Note: the PDK is modified. The flow below ran on IHP SG13G2 with a modified .lib file, in which the cells' delays, pin capacitances and power were randomly rescaled. The results are therefore not those of the original IHP SG13G2. The other PDK files (.lef, .gds, wire RC) are unchanged.

$ cat config.mk
export PLATFORM = ihp-sg13g2
export DESIGN_NAME = alu_result_fifo_flat
export DESIGN_NICKNAME = d
export VERILOG_FILES = /design/src/rtl/alu_result_fifo_if.sv /design/src/rtl/alu_result_fifo.sv /design/src/flat_wrapper.sv
export SDC_FILE = /design/constraint.sdc
export NUM_CORES = 1
export LEC_CHECK = 0
export BUFFER_PORTS_ARGS = -buffer_cell sg13g2_buf_2
export CORE_ASPECT_RATIO = 1.2
export CORE_MARGIN = 24
export CORE_UTILIZATION = 40
export DETAILED_ROUTE_END_ITERATION = 6
export LIB_FILES = /design/modified/sg13g2_stdcell_typ_1p20V_25C.lib
export SLEW_MARGIN = 20
export SYNTH_ARGS = -nofsm -noshare
export SYNTH_HDL_FRONTEND = slang
export SYNTH_SLANG_ARGS = --single-unit
$ cat constraint.sdc
create_clock -name clk -period 1.3 [get_ports clk]
set_clock_uncertainty 0.1 [all_clocks]
set_input_delay 0.13 -clock clk [delete_from_list [all_inputs] [get_ports clk]]
set_output_delay 0.13 -clock clk [all_outputs]
set_load 0.005 [all_outputs]
$ cat src/rtl/alu_result_fifo_if.sv
// alu_result_fifo_if
// One valid/ready stream carrying a logic-unit result: data word, Z/N/P
// flags and the opcode that produced it.
//
// Handshake: a beat transfers on a rising clk edge where valid && ready.
// The master holds valid and payload stable until that edge. The slave
// may drive ready independently of valid.
//
//   valid  master->slave  payload present
//   ready  slave->master  slave accepts this cycle
//   data   master->slave  result word (Width bits)
//   z/n/p  master->slave  zero / negative / positive flags
//   op     master->slave  opcode F
interface alu_result_fifo_if #(
  parameter int Width = 16
);
  logic             valid;
  logic             ready;
  logic [Width-1:0] data;
  logic             z;
  logic             n;
  logic             p;
  logic [2:0]       op;

  modport master (
    output valid, data, z, n, p, op,
    input  ready
  );

  modport slave (
    input  valid, data, z, n, p, op,
    output ready
  );
endinterface

$ cat src/rtl/alu_result_fifo.sv
// alu_result_fifo
// Registered output stage behind the combinational logic unit. Results
// with a supported opcode (op[2]=0) are queued with their flags; results
// with op[2]=1 are accepted but discarded and counted. Popped entries
// feed sticky Z/N/P summaries.
//
// Ports
//   clk, rst_n   clock, asynchronous active-low reset
//   in_if        slave stream from the logic unit (ready = count != Depth)
//   out_if       master stream to the consumer   (valid = count != 0)
//   count        current occupancy
//   sticky_z/n/p OR of flags of all entries popped since the last clear
//   sticky_clr   synchronous clear of the sticky flags
//   bad_op_cnt   discarded unsupported-opcode results, saturating at 255
module alu_result_fifo #(
  parameter int Width = 16,
  parameter int Depth = 4
) (
  input  logic                   clk,
  input  logic                   rst_n,
  alu_result_fifo_if.slave       in_if,
  alu_result_fifo_if.master      out_if,
  output logic [$clog2(Depth):0] count,
  output logic                   sticky_z,
  output logic                   sticky_n,
  output logic                   sticky_p,
  input  logic                   sticky_clr,
  output logic [7:0]             bad_op_cnt
);

  localparam int              AW   = $clog2(Depth);
  localparam logic [AW:0]     FULL = (AW+1)'(Depth);

  logic [AW-1:0]    wr_ptr;
  logic [AW-1:0]    rd_ptr;
  logic [Width-1:0] mem_data [Depth];
  logic [5:0]       mem_tag  [Depth];  // {z, n, p, op}

  logic accept;
  logic push;
  logic discard;
  logic pop;

  // Both ready and valid come from the registered count only, so there is
  // no combinational path from in_if.valid or out_if.ready to any output.
  assign in_if.ready  = (count != FULL);
  assign out_if.valid = (count != '0);

  assign accept  = in_if.valid && in_if.ready;
  assign push    = accept && !in_if.op[2];
  assign discard = accept &&  in_if.op[2];
  assign pop     = out_if.valid && out_if.ready;

  // Head entry is read straight from storage; stale when empty.
  assign out_if.data = mem_data[rd_ptr];
  assign {out_if.z, out_if.n, out_if.p, out_if.op} = mem_tag[rd_ptr];

  // Storage is deliberately not reset.
  always_ff @(posedge clk) begin
    if (push) begin
      mem_data[wr_ptr] <= in_if.data;
      mem_tag[wr_ptr]  <= {in_if.z, in_if.n, in_if.p, in_if.op};
    end
  end

  // Depth is a power of two, so pointer overflow is the modulo wrap.
  always_ff @(posedge clk or negedge rst_n) begin
    if (!rst_n) begin
      wr_ptr <= '0;
      rd_ptr <= '0;
    end else begin
      if (push) wr_ptr <= wr_ptr + 1'b1;
      if (pop)  rd_ptr <= rd_ptr + 1'b1;
    end
  end

  always_ff @(posedge clk or negedge rst_n) begin
    if (!rst_n) begin
      count <= '0;
    end else begin
      case ({push, pop})
        2'b10:   count <= count + 1'b1;
        2'b01:   count <= count - 1'b1;
        default: count <= count;
      endcase
    end
  end

  // A pop in the same cycle as a clear keeps the popped entry's flags.
  always_ff @(posedge clk or negedge rst_n) begin
    if (!rst_n) begin
      sticky_z <= 1'b0;
      sticky_n <= 1'b0;
      sticky_p <= 1'b0;
    end else if (pop) begin
      sticky_z <= (sticky_clr ? 1'b0 : sticky_z) | out_if.z;
      sticky_n <= (sticky_clr ? 1'b0 : sticky_n) | out_if.n;
      sticky_p <= (sticky_clr ? 1'b0 : sticky_p) | out_if.p;
    end else if (sticky_clr) begin
      sticky_z <= 1'b0;
      sticky_n <= 1'b0;
      sticky_p <= 1'b0;
    end
  end

  always_ff @(posedge clk or negedge rst_n) begin
    if (!rst_n) begin
      bad_op_cnt <= '0;
    end else if (discard && (bad_op_cnt != 8'hFF)) begin
      bad_op_cnt <= bad_op_cnt + 8'd1;
    end
  end

endmodule

$ cat src/flat_wrapper.sv
// flat-port wrapper written by rule: the top's interface ports become plain ports
module alu_result_fifo_flat 
#(
  parameter int Width = 16,
  parameter int Depth = 4
)
  (clk, rst_n, count, sticky_z, sticky_n, sticky_p, sticky_clr, bad_op_cnt, in_if_valid, in_if_data, in_if_z, in_if_n, in_if_p, in_if_op, in_if_ready, out_if_valid, out_if_data, out_if_z, out_if_n, out_if_p, out_if_op, out_if_ready);
  alu_result_fifo_if #(.Width(Width)) in_if_i ();
  alu_result_fifo_if #(.Width(Width)) out_if_i ();
  input  logic clk;
  input  logic rst_n;
  output logic [$clog2(Depth):0] count;
  output logic sticky_z;
  output logic sticky_n;
  output logic sticky_p;
  input  logic sticky_clr;
  output logic [7:0] bad_op_cnt;
  input wire logic [$bits(in_if_i.valid)-1:0] in_if_valid;
  input wire logic [$bits(in_if_i.data)-1:0] in_if_data;
  input wire logic [$bits(in_if_i.z)-1:0] in_if_z;
  input wire logic [$bits(in_if_i.n)-1:0] in_if_n;
  input wire logic [$bits(in_if_i.p)-1:0] in_if_p;
  input wire logic [$bits(in_if_i.op)-1:0] in_if_op;
  output wire logic [$bits(in_if_i.ready)-1:0] in_if_ready;
  output wire logic [$bits(out_if_i.valid)-1:0] out_if_valid;
  output wire logic [$bits(out_if_i.data)-1:0] out_if_data;
  output wire logic [$bits(out_if_i.z)-1:0] out_if_z;
  output wire logic [$bits(out_if_i.n)-1:0] out_if_n;
  output wire logic [$bits(out_if_i.p)-1:0] out_if_p;
  output wire logic [$bits(out_if_i.op)-1:0] out_if_op;
  input wire logic [$bits(out_if_i.ready)-1:0] out_if_ready;
  assign in_if_i.valid = in_if_valid;
  assign in_if_i.data = in_if_data;
  assign in_if_i.z = in_if_z;
  assign in_if_i.n = in_if_n;
  assign in_if_i.p = in_if_p;
  assign in_if_i.op = in_if_op;
  assign in_if_ready = in_if_i.ready;
  assign out_if_valid = out_if_i.valid;
  assign out_if_data = out_if_i.data;
  assign out_if_z = out_if_i.z;
  assign out_if_n = out_if_i.n;
  assign out_if_p = out_if_i.p;
  assign out_if_op = out_if_i.op;
  assign out_if_i.ready = out_if_ready;
  alu_result_fifo #(.Width(Width), .Depth(Depth)) u_core (.clk(clk), .rst_n(rst_n), .in_if(in_if_i), .out_if(out_if_i), .count(count), .sticky_z(sticky_z), .sticky_n(sticky_n), .sticky_p(sticky_p), .sticky_clr(sticky_clr), .bad_op_cnt(bad_op_cnt));
endmodule
$ cat ihp-sg13g2_excerpts/config.mk
# From ihp-sg13g2/config.mk (excerpt)
# A value set with ?= is a default, which the design's own settings replace.
export DONT_USE_CELLS += \
sg13g2_lgcp_1 \
sg13g2_sighold \
sg13g2_slgcp_1 \
sg13g2_dfrbp_2
export IO_PLACER_V ?= Metal2
export IO_PLACER_H ?= Metal3
export CORE_MARGIN ?= 17.5
export PLACE_DENSITY ?= 0.65
export MIN_ROUTING_LAYER    ?= Metal2
export MAX_ROUTING_LAYER    ?= Metal5
$ cat ihp-sg13g2_excerpts/tech.lef
# From ihp-sg13g2/lef/sg13g2_tech.lef (excerpt)
LAYER Metal1
  TYPE ROUTING ;
  DIRECTION HORIZONTAL ;
  PITCH 0.42 ;
  WIDTH 0.16 ;
END Metal1
LAYER Metal2
  TYPE ROUTING ;
  DIRECTION VERTICAL ;
  PITCH 0.48 ;
  WIDTH 0.20 ;
END Metal2
LAYER Metal3
  TYPE ROUTING ;
  DIRECTION HORIZONTAL ;
  PITCH 0.42 ;
  WIDTH 0.20 ;
END Metal3
LAYER Metal4
  TYPE ROUTING ;
  DIRECTION VERTICAL ;
  PITCH 0.48 ;
  WIDTH 0.20 ;
END Metal4
LAYER Metal5
  TYPE ROUTING ;
  DIRECTION HORIZONTAL ;
  PITCH 0.42 ;
  WIDTH 0.20 ;
END Metal5
# From ihp-sg13g2/lef/sg13g2_stdcell.lef (excerpt)
SITE CoreSite
  CLASS CORE ;
  SIZE 0.48 BY 3.78 ;
END CoreSite
$ cat ihp-sg13g2_excerpts/setRC.tcl
# From ihp-sg13g2/setRC.tcl (excerpt)
# kohm/um and pF/um, for estimates until the routed wires are extracted.
set_layer_rc -layer Metal2 -resistance 2.53519E-03 -capacitance 1.69121E-04
set_layer_rc -layer Metal3 -resistance 1.54329E-03 -capacitance 1.82832E-04
set_layer_rc -layer Metal4 -resistance 6.31424E-04 -capacitance 1.66454E-04
set_layer_rc -layer Metal5 -resistance 6.84051E-04 -capacitance 8.57431E-05
set_wire_rc -signal -resistance 2.07259E-03 -capacitance 1.73072E-04
set_wire_rc -clock -resistance 2.48603E-03 -capacitance 1.44812E-04
$ cat ihp-sg13g2_excerpts/modified/cells.lib
/* Modified .lib (not the original IHP SG13G2 values) */
/* An excerpt, not the whole library; the values are the modified ones that the flow read. It holds,
   for a selection of cell families, the type with the most total area after synthesis. Some cells
   of the worst setup path after synthesis are included. Delay tables are given for some arcs of
   that path, cut to the rows and columns near its slews and loads. Of an arc's conditions, only
   those that set its delay on the path are kept. Further tables are examples, with their first few
   index points only. Other cells, attributes and tables are omitted. */
/* /design/modified/sg13g2_stdcell_typ_1p20V_25C.lib (modified) */
library (sg13g2_stdcell_typ_1p20V_25C) {
  delay_model : table_lookup;
  capacitive_load_unit (1,pf);
  leakage_power_unit : "1pW";
  time_unit : "1ns";
  voltage_unit : "1V";
  nom_voltage : 1.2;
  power_lut_template (POWER_7x7ds1) {
    variable_1 : input_transition_time;
    variable_2 : total_output_net_capacitance;
  }
  lu_table_template (TIMING_DELAY_7x7ds1) {
    variable_1 : input_net_transition;
    variable_2 : total_output_net_capacitance;
  }
  power_lut_template (passive_POWER_7x1ds1) {
    variable_1 : input_transition_time;
  }
  cell (sg13g2_a21oi_1) {
    area : 9.072;
    cell_leakage_power : 81.2787;
    pin (Y) {
      direction : "output";
      function : "!((A1*A2)+B1)";
    }
    pin (A1) {
      direction : "input";
      capacitance : 0.00226044;
    }
    pin (A2) {
      direction : "input";
      capacitance : 0.00228712;
    }
    pin (B1) {
      direction : "input";
      capacitance : 0.00215872;
    }
  }
  cell (sg13g2_a21oi_2) {
    area : 14.5152;
    pin (Y) {
      direction : "output";
      function : "!((A1*A2)+B1)";
      timing () {
        related_pin : "A2";
        timing_sense : negative_unate;
        timing_type : combinational;
        cell_rise (TIMING_DELAY_7x7ds1) {
          index_1 ("0.0186, 0.0966, 0.174");
          index_2 ("0.001, 0.0468, 0.078");
          values ( \
            "0.0418162, 0.152293, 0.226363", \
            "0.0644099, 0.179462, 0.253637", \
            "0.0775188, 0.202287, 0.27722" \
          );
        }
      }
    }
    pin (A1) {
      direction : "input";
      capacitance : 0.00435978;
    }
    pin (A2) {
      direction : "input";
      capacitance : 0.00456021;
    }
    pin (B1) {
      direction : "input";
      capacitance : 0.00423008;
    }
  }
  cell (sg13g2_and2_1) {
    area : 9.072;
    cell_leakage_power : 132.106;
    pin (X) {
      direction : "output";
      function : "(A*B)";
    }
    pin (A) {
      direction : "input";
      capacitance : 0.00239001;
    }
    pin (B) {
      direction : "input";
      capacitance : 0.00238395;
    }
  }
  cell (sg13g2_and3_1) {
    area : 12.7008;
    pin (X) {
      direction : "output";
      function : "(A*B*C)";
      timing () {
        related_pin : "C";
        timing_sense : positive_unate;
        timing_type : combinational;
        cell_rise (TIMING_DELAY_7x7ds1) {
          index_1 ("0.0186, 0.0966, 0.174");
          index_2 ("0.001, 0.0234");
          values ( \
            "0.0689872, 0.119477", \
            "0.08844, 0.139367", \
            "0.102362, 0.154266" \
          );
        }
      }
    }
    pin (A) {
      direction : "input";
      capacitance : 0.00238358;
    }
    pin (B) {
      direction : "input";
      capacitance : 0.00236355;
    }
    pin (C) {
      direction : "input";
      capacitance : 0.00237113;
    }
  }
  cell (sg13g2_buf_8) {
    area : 23.5872;
    cell_leakage_power : 658.056;
    pin (X) {
      direction : "output";
      function : "A";
      timing () {
        related_pin : "A";
        timing_sense : positive_unate;
        timing_type : combinational;
        cell_rise (TIMING_DELAY_7x7ds1) {
          index_1 ("0.0186, 0.0966");
          index_2 ("0.001, 0.1872");
          values ( \
            "0.0407854, 0.093959", \
            "0.0683853, 0.122417" \
          );
        }
      }
      internal_power () {
        related_pin : "A";
        rise_power (POWER_7x7ds1) {
          index_1 ("0.0186, 0.0966, 0.174");
          index_2 ("0.001, 0.1872, 0.312");
          values ( \
            "0.0501922, 0.0559326, 0.0562229", \
            "0.0492034, 0.0531756, 0.0545491", \
            "0.0498213, 0.0523442, 0.0526578" \
          );
        }
      }
    }
    pin (A) {
      direction : "input";
      capacitance : 0.00616736;
    }
  }
  cell (sg13g2_dfrbpq_1) {
    area : 48.9888;
    cell_leakage_power : 449.254;
    pin (Q) {
      direction : "output";
      function : "IQ";
      timing () {
        related_pin : "CLK";
        timing_sense : non_unate;
        timing_type : rising_edge;
        cell_rise (TIMING_DELAY_7x7ds1) {
          index_1 ("0.0186, 0.0966");
          index_2 ("0.001, 0.0234, 0.039");
          values ( \
            "0.115671, 0.163951, 0.196005", \
            "0.143473, 0.192179, 0.224319" \
          );
        }
      }
    }
    pin (CLK) {
      direction : "input";
      capacitance : 0.00199417;
      internal_power () {
        rise_power (passive_POWER_7x1ds1) {
          index_1 ("0.0186, 0.0966, 0.174");
          values ( \
            "0.0110468, 0.0106605, 0.0106869" \
          );
        }
      }
    }
    pin (D) {
      direction : "input";
      capacitance : 0.00102213;
    }
    pin (RESET_B) {
      direction : "input";
      capacitance : 0.0036624;
    }
    ff (IQ,IQN) {
      clear : "RESET_B'";
      clocked_on : "CLK";
      next_state : "D";
    }
  }
  cell (sg13g2_inv_1) {
    area : 5.4432;
    cell_leakage_power : 63.6332;
    pin (Y) {
      direction : "output";
      function : "!(A)";
      timing () {
        related_pin : "A";
        timing_sense : negative_unate;
        timing_type : combinational;
        cell_rise (TIMING_DELAY_7x7ds1) {
          index_1 ("0.0186, 0.0966");
          index_2 ("0.001, 0.0234, 0.039");
          values ( \
            "0.0180969, 0.0747093, 0.112761", \
            "0.0350534, 0.112094, 0.151661" \
          );
        }
      }
    }
    pin (A) {
      direction : "input";
      capacitance : 0.00192119;
    }
  }
  cell (sg13g2_mux2_1) {
    area : 18.144;
    cell_leakage_power : 174.901;
    pin (X) {
      direction : "output";
      function : "(!S*A0)+(S*A1)";
      timing () {
        related_pin : "S";
        timing_sense : negative_unate;
        timing_type : combinational;
        when : "(A0 * !A1)";
        cell_fall (TIMING_DELAY_7x7ds1) {
          index_1 ("0.0186, 0.0966, 0.174");
          index_2 ("0.001, 0.0234");
          values ( \
            "0.0776199, 0.114623", \
            "0.0963155, 0.133278", \
            "0.108229, 0.145126" \
          );
        }
      }
      internal_power () {
        related_pin : "S";
        rise_power (POWER_7x7ds1) {
          index_1 ("0.0186, 0.0966, 0.174");
          index_2 ("0.001, 0.0234, 0.039");
          values ( \
            "0.00862293, 0.0089845, 0.00901063", \
            "0.00853616, 0.00887939, 0.00893487", \
            "0.00850652, 0.00878249, 0.00884101" \
          );
        }
      }
    }
    pin (A0) {
      direction : "input";
      capacitance : 0.00205761;
    }
    pin (A1) {
      direction : "input";
      capacitance : 0.00213461;
    }
    pin (S) {
      direction : "input";
      capacitance : 0.00373723;
    }
  }
  cell (sg13g2_nand2_1) {
    area : 7.2576;
    cell_leakage_power : 43.0602;
    pin (Y) {
      direction : "output";
      function : "!(A*B)";
      timing () {
        related_pin : "A";
        timing_sense : negative_unate;
        timing_type : combinational;
        cell_rise (TIMING_DELAY_7x7ds1) {
          index_1 ("0.0186, 0.0966");
          index_2 ("0.001, 0.0234");
          values ( \
            "0.0134036, 0.0512476", \
            "0.0257863, 0.0764127" \
          );
        }
      }
    }
    pin (A) {
      direction : "input";
      capacitance : 0.00202015;
    }
    pin (B) {
      direction : "input";
      capacitance : 0.00208468;
    }
  }
  cell (sg13g2_nor2_2) {
    area : 10.8864;
    pin (Y) {
      direction : "output";
      function : "!(A+B)";
      timing () {
        related_pin : "A";
        timing_sense : negative_unate;
        timing_type : combinational;
        cell_fall (TIMING_DELAY_7x7ds1) {
          index_1 ("0.0186, 0.0966");
          index_2 ("0.001, 0.0234");
          values ( \
            "0.0196252, 0.042178", \
            "0.0405786, 0.0763318" \
          );
        }
      }
    }
    pin (A) {
      direction : "input";
      capacitance : 0.00528102;
    }
    pin (B) {
      direction : "input";
      capacitance : 0.00509993;
    }
  }
  cell (sg13g2_nor2b_1) {
    area : 9.072;
    cell_leakage_power : 61.2213;
    pin (Y) {
      direction : "output";
      function : "!(A+!B_N)";
    }
    pin (A) {
      direction : "input";
      capacitance : 0.00266037;
    }
    pin (B_N) {
      direction : "input";
      capacitance : 0.002062;
    }
  }
  cell (sg13g2_o21ai_1) {
    area : 9.072;
    cell_leakage_power : 62.0536;
    pin (Y) {
      direction : "output";
      function : "!((A1+A2)*B1)";
      timing () {
        related_pin : "A1";
        timing_sense : negative_unate;
        timing_type : combinational;
        cell_rise (TIMING_DELAY_7x7ds1) {
          index_1 ("0.0186, 0.0966");
          index_2 ("0.001, 0.0234, 0.039");
          values ( \
            "0.0374312, 0.125231, 0.185351", \
            "0.053395, 0.143378, 0.203656" \
          );
        }
      }
    }
    pin (A1) {
      direction : "input";
      capacitance : 0.00256238;
    }
    pin (A2) {
      direction : "input";
      capacitance : 0.00253886;
    }
    pin (B1) {
      direction : "input";
      capacitance : 0.00243932;
    }
  }
  cell (sg13g2_tiehi) {
    area : 7.2576;
    cell_leakage_power : 59.8081;
    pin (L_HI) {
      direction : "output";
      function : "1";
    }
  }
  cell (sg13g2_xnor2_1) {
    area : 14.5152;
    cell_leakage_power : 140.232;
    pin (Y) {
      direction : "output";
      function : "!(A^B)";
      timing () {
        related_pin : "A";
        timing_sense : non_unate;
        timing_type : combinational;
        cell_rise (TIMING_DELAY_7x7ds1) {
          index_1 ("0.0186, 0.0966");
          index_2 ("0.001, 0.0234, 0.039");
          values ( \
            "0.0467806, 0.160317, 0.237658", \
            "0.0704665, 0.187981, 0.265636" \
          );
        }
      }
    }
    pin (A) {
      direction : "input";
      capacitance : 0.00528448;
    }
    pin (B) {
      direction : "input";
      capacitance : 0.00478301;
    }
  }
}
Results with the modified .lib:
# Cells and area after synthesis, for the excerpt's cell types
[synth_cell_usage] lib_cell="dfrbpq_1" count=106 area_um2=5192.8
[synth_cell_usage] lib_cell="mux2_1" count=90 area_um2=1633.0
[synth_cell_usage] lib_cell="buf_8" count=6 area_um2=141.5
[synth_cell_usage] lib_cell="nand2_1" count=9 area_um2=65.3
[synth_cell_usage] lib_cell="xnor2_1" count=4 area_um2=58.1
[synth_cell_usage] lib_cell="and2_1" count=5 area_um2=45.4
[synth_cell_usage] lib_cell="inv_1" count=7 area_um2=38.1
[synth_cell_usage] lib_cell="a21oi_1" count=4 area_um2=36.3
[synth_cell_usage] lib_cell="a21oi_2" count=2 area_um2=29.0
[synth_cell_usage] lib_cell="nor2b_1" count=3 area_um2=27.2
[synth_cell_usage] lib_cell="and3_1" count=2 area_um2=25.4
[synth_cell_usage] lib_cell="o21ai_1" count=2 area_um2=18.1
[synth_cell_usage] lib_cell="nor2_2" count=1 area_um2=10.9
[synth_cell_usage] lib_cell="tiehi" count=1 area_um2=7.3
[synth_cell_usage] lib_cell="types not in the excerpt (15)" count=61 area_um2=1317.1
[synth_cell_usage] lib_cell="all cells" count=303 area_um2=8645.5

# Slew, load and delay along the worst setup path after synthesis
# OpenSTA, ideal clock, no wires.
[synth_launch] path_type="register to register" launch_clk_at_ns=0.0000
[synth_path_arcs] lib_cell="dfrbpq_1" arc="CLK -> Q" edge_in_out="rise -> rise" input_slew_ns=0.0000 output_load_pF=0.0113 arc_delay_ns=0.1311 t_out_ns=0.1311
[synth_path_arcs] lib_cell="buf_8" arc="A -> X" edge_in_out="rise -> rise" input_slew_ns=0.0419 output_load_pF=0.0248 arc_delay_ns=0.0559 t_out_ns=0.1870
[synth_path_arcs] lib_cell="nor2_2" arc="A -> Y" edge_in_out="rise -> fall" input_slew_ns=0.0196 output_load_pF=0.0110 arc_delay_ns=0.0300 t_out_ns=0.2170
[synth_path_arcs] lib_cell="a21oi_2" arc="A2 -> Y" edge_in_out="fall -> rise" input_slew_ns=0.0294 output_load_pF=0.0180 arc_delay_ns=0.0861 t_out_ns=0.3031
[synth_path_arcs] lib_cell="and3_1" arc="C -> X" edge_in_out="rise -> rise" input_slew_ns=0.0841 output_load_pF=0.0063 arc_delay_ns=0.0973 t_out_ns=0.4004
[synth_path_arcs] lib_cell="buf_8" arc="A -> X" edge_in_out="rise -> rise" input_slew_ns=0.0302 output_load_pF=0.0325 arc_delay_ns=0.0539 t_out_ns=0.4543
[synth_path_arcs] lib_cell="buf_16" arc="A -> X" edge_in_out="rise -> rise" input_slew_ns=0.0220 output_load_pF=0.0377 arc_delay_ns=0.0474 t_out_ns=0.5017
[synth_path_arcs] lib_cell="mux2_1" arc="S -> X" edge_in_out="rise -> fall" input_slew_ns=0.0172 output_load_pF=0.0010 arc_delay_ns=0.0773 t_out_ns=0.5790
[synth_path_end] arrival_ns=0.5790 required_ns=1.1138 path_slack_ns=0.5348

Results with the modified .lib:
==> results_dict.tcl <==
set metrics [dict create \
    num_antenna_cells 0 \
    mostFrequentLayoutCells "dfrbpq_1, mux2_1, tiehi" \
    post_cts_resized 0 \
    syn_avg_cell_area_um2 28.5 \
    placementRows 41 \
    rsz0062_at_grt "false" \
    placed_area_mm2 0.00969 \
    synth_area_leaders "dfrbpq_1, mux2_1, mux4_1" \
    timing.final.crit_share 0.839 \
    yosysUniqueCellTypes 29 \
    drive_above_1_share 0.171 \
    cts_htree_levels 4 \
    via_per_inst 5.64 \
    syn2layout_area_growth_pct 25.3 \
    hold_ws_ns 0.0227 \
    clock_path_buffers 2 \
    root_buffer "buf_8" \
    hold_class "in2reg" \
    yosys_warnings 1 \
    vias 2835 \
    io_buffer_count 64 \
    cp_slowest_cell "buf_1" \
    required_ns 1.07 \
    grt_pass1_vias 3161 \
    first_iter_violations 88 \
    cts_tree "built" \
    max_slew_margin 0.901 \
    power.density_mw_per_mm2 1250 \
    ys_ff_latch 106 \
    arrival_ns 0.86 \
    p_leak_nw 700 \
    core_region_area_mm2 0.0208 \
    die_y_um 209 \
    design_area_mm2 0.0108 \
    cap_viol_max_count 0 \
    gr-total-overflow 0 \
    grt_first_pass_wirelength_mm 22.2 \
    cts_num_sinks 106 \
    start_util 0.417 \
    violations "fanout limit" \
    status "finished, violations left" \
    grt_antenna_before_repair 0 \
    finalSetupViolCount 0 \
    drc_errors 0 \
    wire_per_inst_um 28.3 \
    crit_chain "buf_1 > mux4_1 > buf_2" \
    synth_top_area_cell "dfrbpq_1" \
    tap_cells 0 \
    final_common_cell "dfrbpq_1" \
    finalSetupTns_ns 0 \
    ant_nets 0 \
    irDropWorstVdd_mv 9.13 \
    worst_pin_slew_ns 0.247 \
    ios 65 \
    fin_crit_ns 1.09 \
    drt_wl_total_mm 14.3 \
    grt_max_degree 17 \
    die_area_mm2 0.0381 \
    worstSetupEndpointType "primary output" \
    finalHoldViolations 0 \
    slowest_delay_ns 0.24 \
    finalMaxSlewViolations 0 \
    critPathTopFamily "buffers and inverters" \
    hpwlAfterDp_mm 10.7 \
    critPathMaxFanout 8 \
    critical_path_class "reg2out" \
    die_x_um 182 \
    cts-buffers-inserted 17 \
    max_clock_freq_ghz 0.917 \
    clk_pin_slew_ns 0.02 \
    critPathLaunchType "flip-flop" \
    clkLatencyLatePin_ns 0.18 \
    synth_cells 303 \
    synth_top_area_frac 0.601 \
    synth.cell_area_mm2 0.00865 \
    drv_fanout 1 \
    layout.nets 526 \
    gp_congestion 0.520 \
    yosysSeqAreaShare 0.601 \
    grt_use_total 0.0519 \
    firstDrtPassIters 4 \
    worst-path-buf-inv 2 \
]
per-layer routing:
metal | up-vias | GRT usage | routed length (um)
Metal1 | 1519 | - | -
Metal2 | 1306 | 0.125 | 7730
Metal3 | 10 | 0.0862 | 6490
Metal4 | 0 | 0 | 32
Metal5 | - | 0 | 0
Yosys cell counts:
cell type    n
dfrbpq_1   106
nand4_1      2
a21oi_2      2
xor2_1       3
a21oi_1      4
nand3b_1     2
o21ai_1      2
mux4_1      22
nor2b_1      3
nor2_1       3
nand2_1      9
nor2_2       1
tiehi        1
buf_2        5
and3_1       2
buf_4        2
and2_1       5
mux2_1      90
nand2b_1     2
xnor2_1      4
buf_8        6
buf_16       2
a221oi_1     1
nor3_1       2
nand3_1      5
and4_1       3
a22oi_1      3
buf_1        4
inv_1        7
stage by stage:
stage	setup WS (ns)	total power, W	std cells	util
3_3_place_gp	0.295	0.0103	458	0.467
5_1_grt	0.121	0.0141	503	0.522
6_report	0.210	0.0135	503	0.522
2_1_floorplan	0.535	0.00907	390	-
3_5_place_dp	0.278	0.0103	458	0.467
4_1_cts	0.162	0.0137	503	0.522
registers in the layout (all words and copies together), names as in the netlist:
signal	count
u_core.bad_op_cnt	8
u_core.sticky_p	1
u_core.count	3
u_core.mem_data	64
u_core.wr_ptr	2
u_core.sticky_n	1
u_core.mem_tag	24
u_core.sticky_z	1
u_core.rd_ptr	2
worst paths after layout:
path	from	end	slack, ns	depth (start not counted)
setup / recovery	u_core.rd_ptr[0]	out_if_data[1]	0.21	3
hold / removal	sticky_clr	u_core.sticky_p	0.02	4
setup reg to reg	u_core.count[1]	u_core.mem_data[1][3]	0.33	5
hold reg to reg	u_core.mem_tag[1][2]	u_core.mem_tag[1][2]	0.09	1
max in group asynchronous	rst_n	u_core.sticky_p	0.56	4
min in group asynchronous	rst_n	u_core.bad_op_cnt[6]	0.27	2
cell families (layout without fill, tap and decap cells):
group	Yosys count	count (layout)	synth area share
DFF	106	106	0.601
muxes	112	112	0.286
AOI/OAI and AO/OA	12	12	0.0151
buffers and inverters	26	139	0.0432
and+or+nand+nor	39	39	0.0426
other	1	88	0.000839
xor gates and xnor gates	7	7	0.0118
power by group:
part	switching (W)	total (W)	internal, W
Clock	0.000728	0.00323	0.00250
Sequential	0.000521	0.00702	0.00650
Combinational	0.000991	0.00325	0.00226
area by class of cell:
class	instances	area [um^2]
clock buffer	17	749
clock inverter	6	32.7
fill	1075	9920
inverter	7	38.1
multi-input combinational	170	3070
sequential	106	5190
tie	88	639
timing repair buffer	109	1110
tightest hold or removal path, cell delays in order:
cell and delay [ns]:
buf_2 0.04, inv_1 0.03, a22oi_1 0.06, inv_1 0.02
what timing repair did:
action,in CTS,in global routing
hold endpoints to repair,90,0
setup buffers,0,0
hold buffers,22,0
No activity file was read; power rests on OpenSTA's default activity.
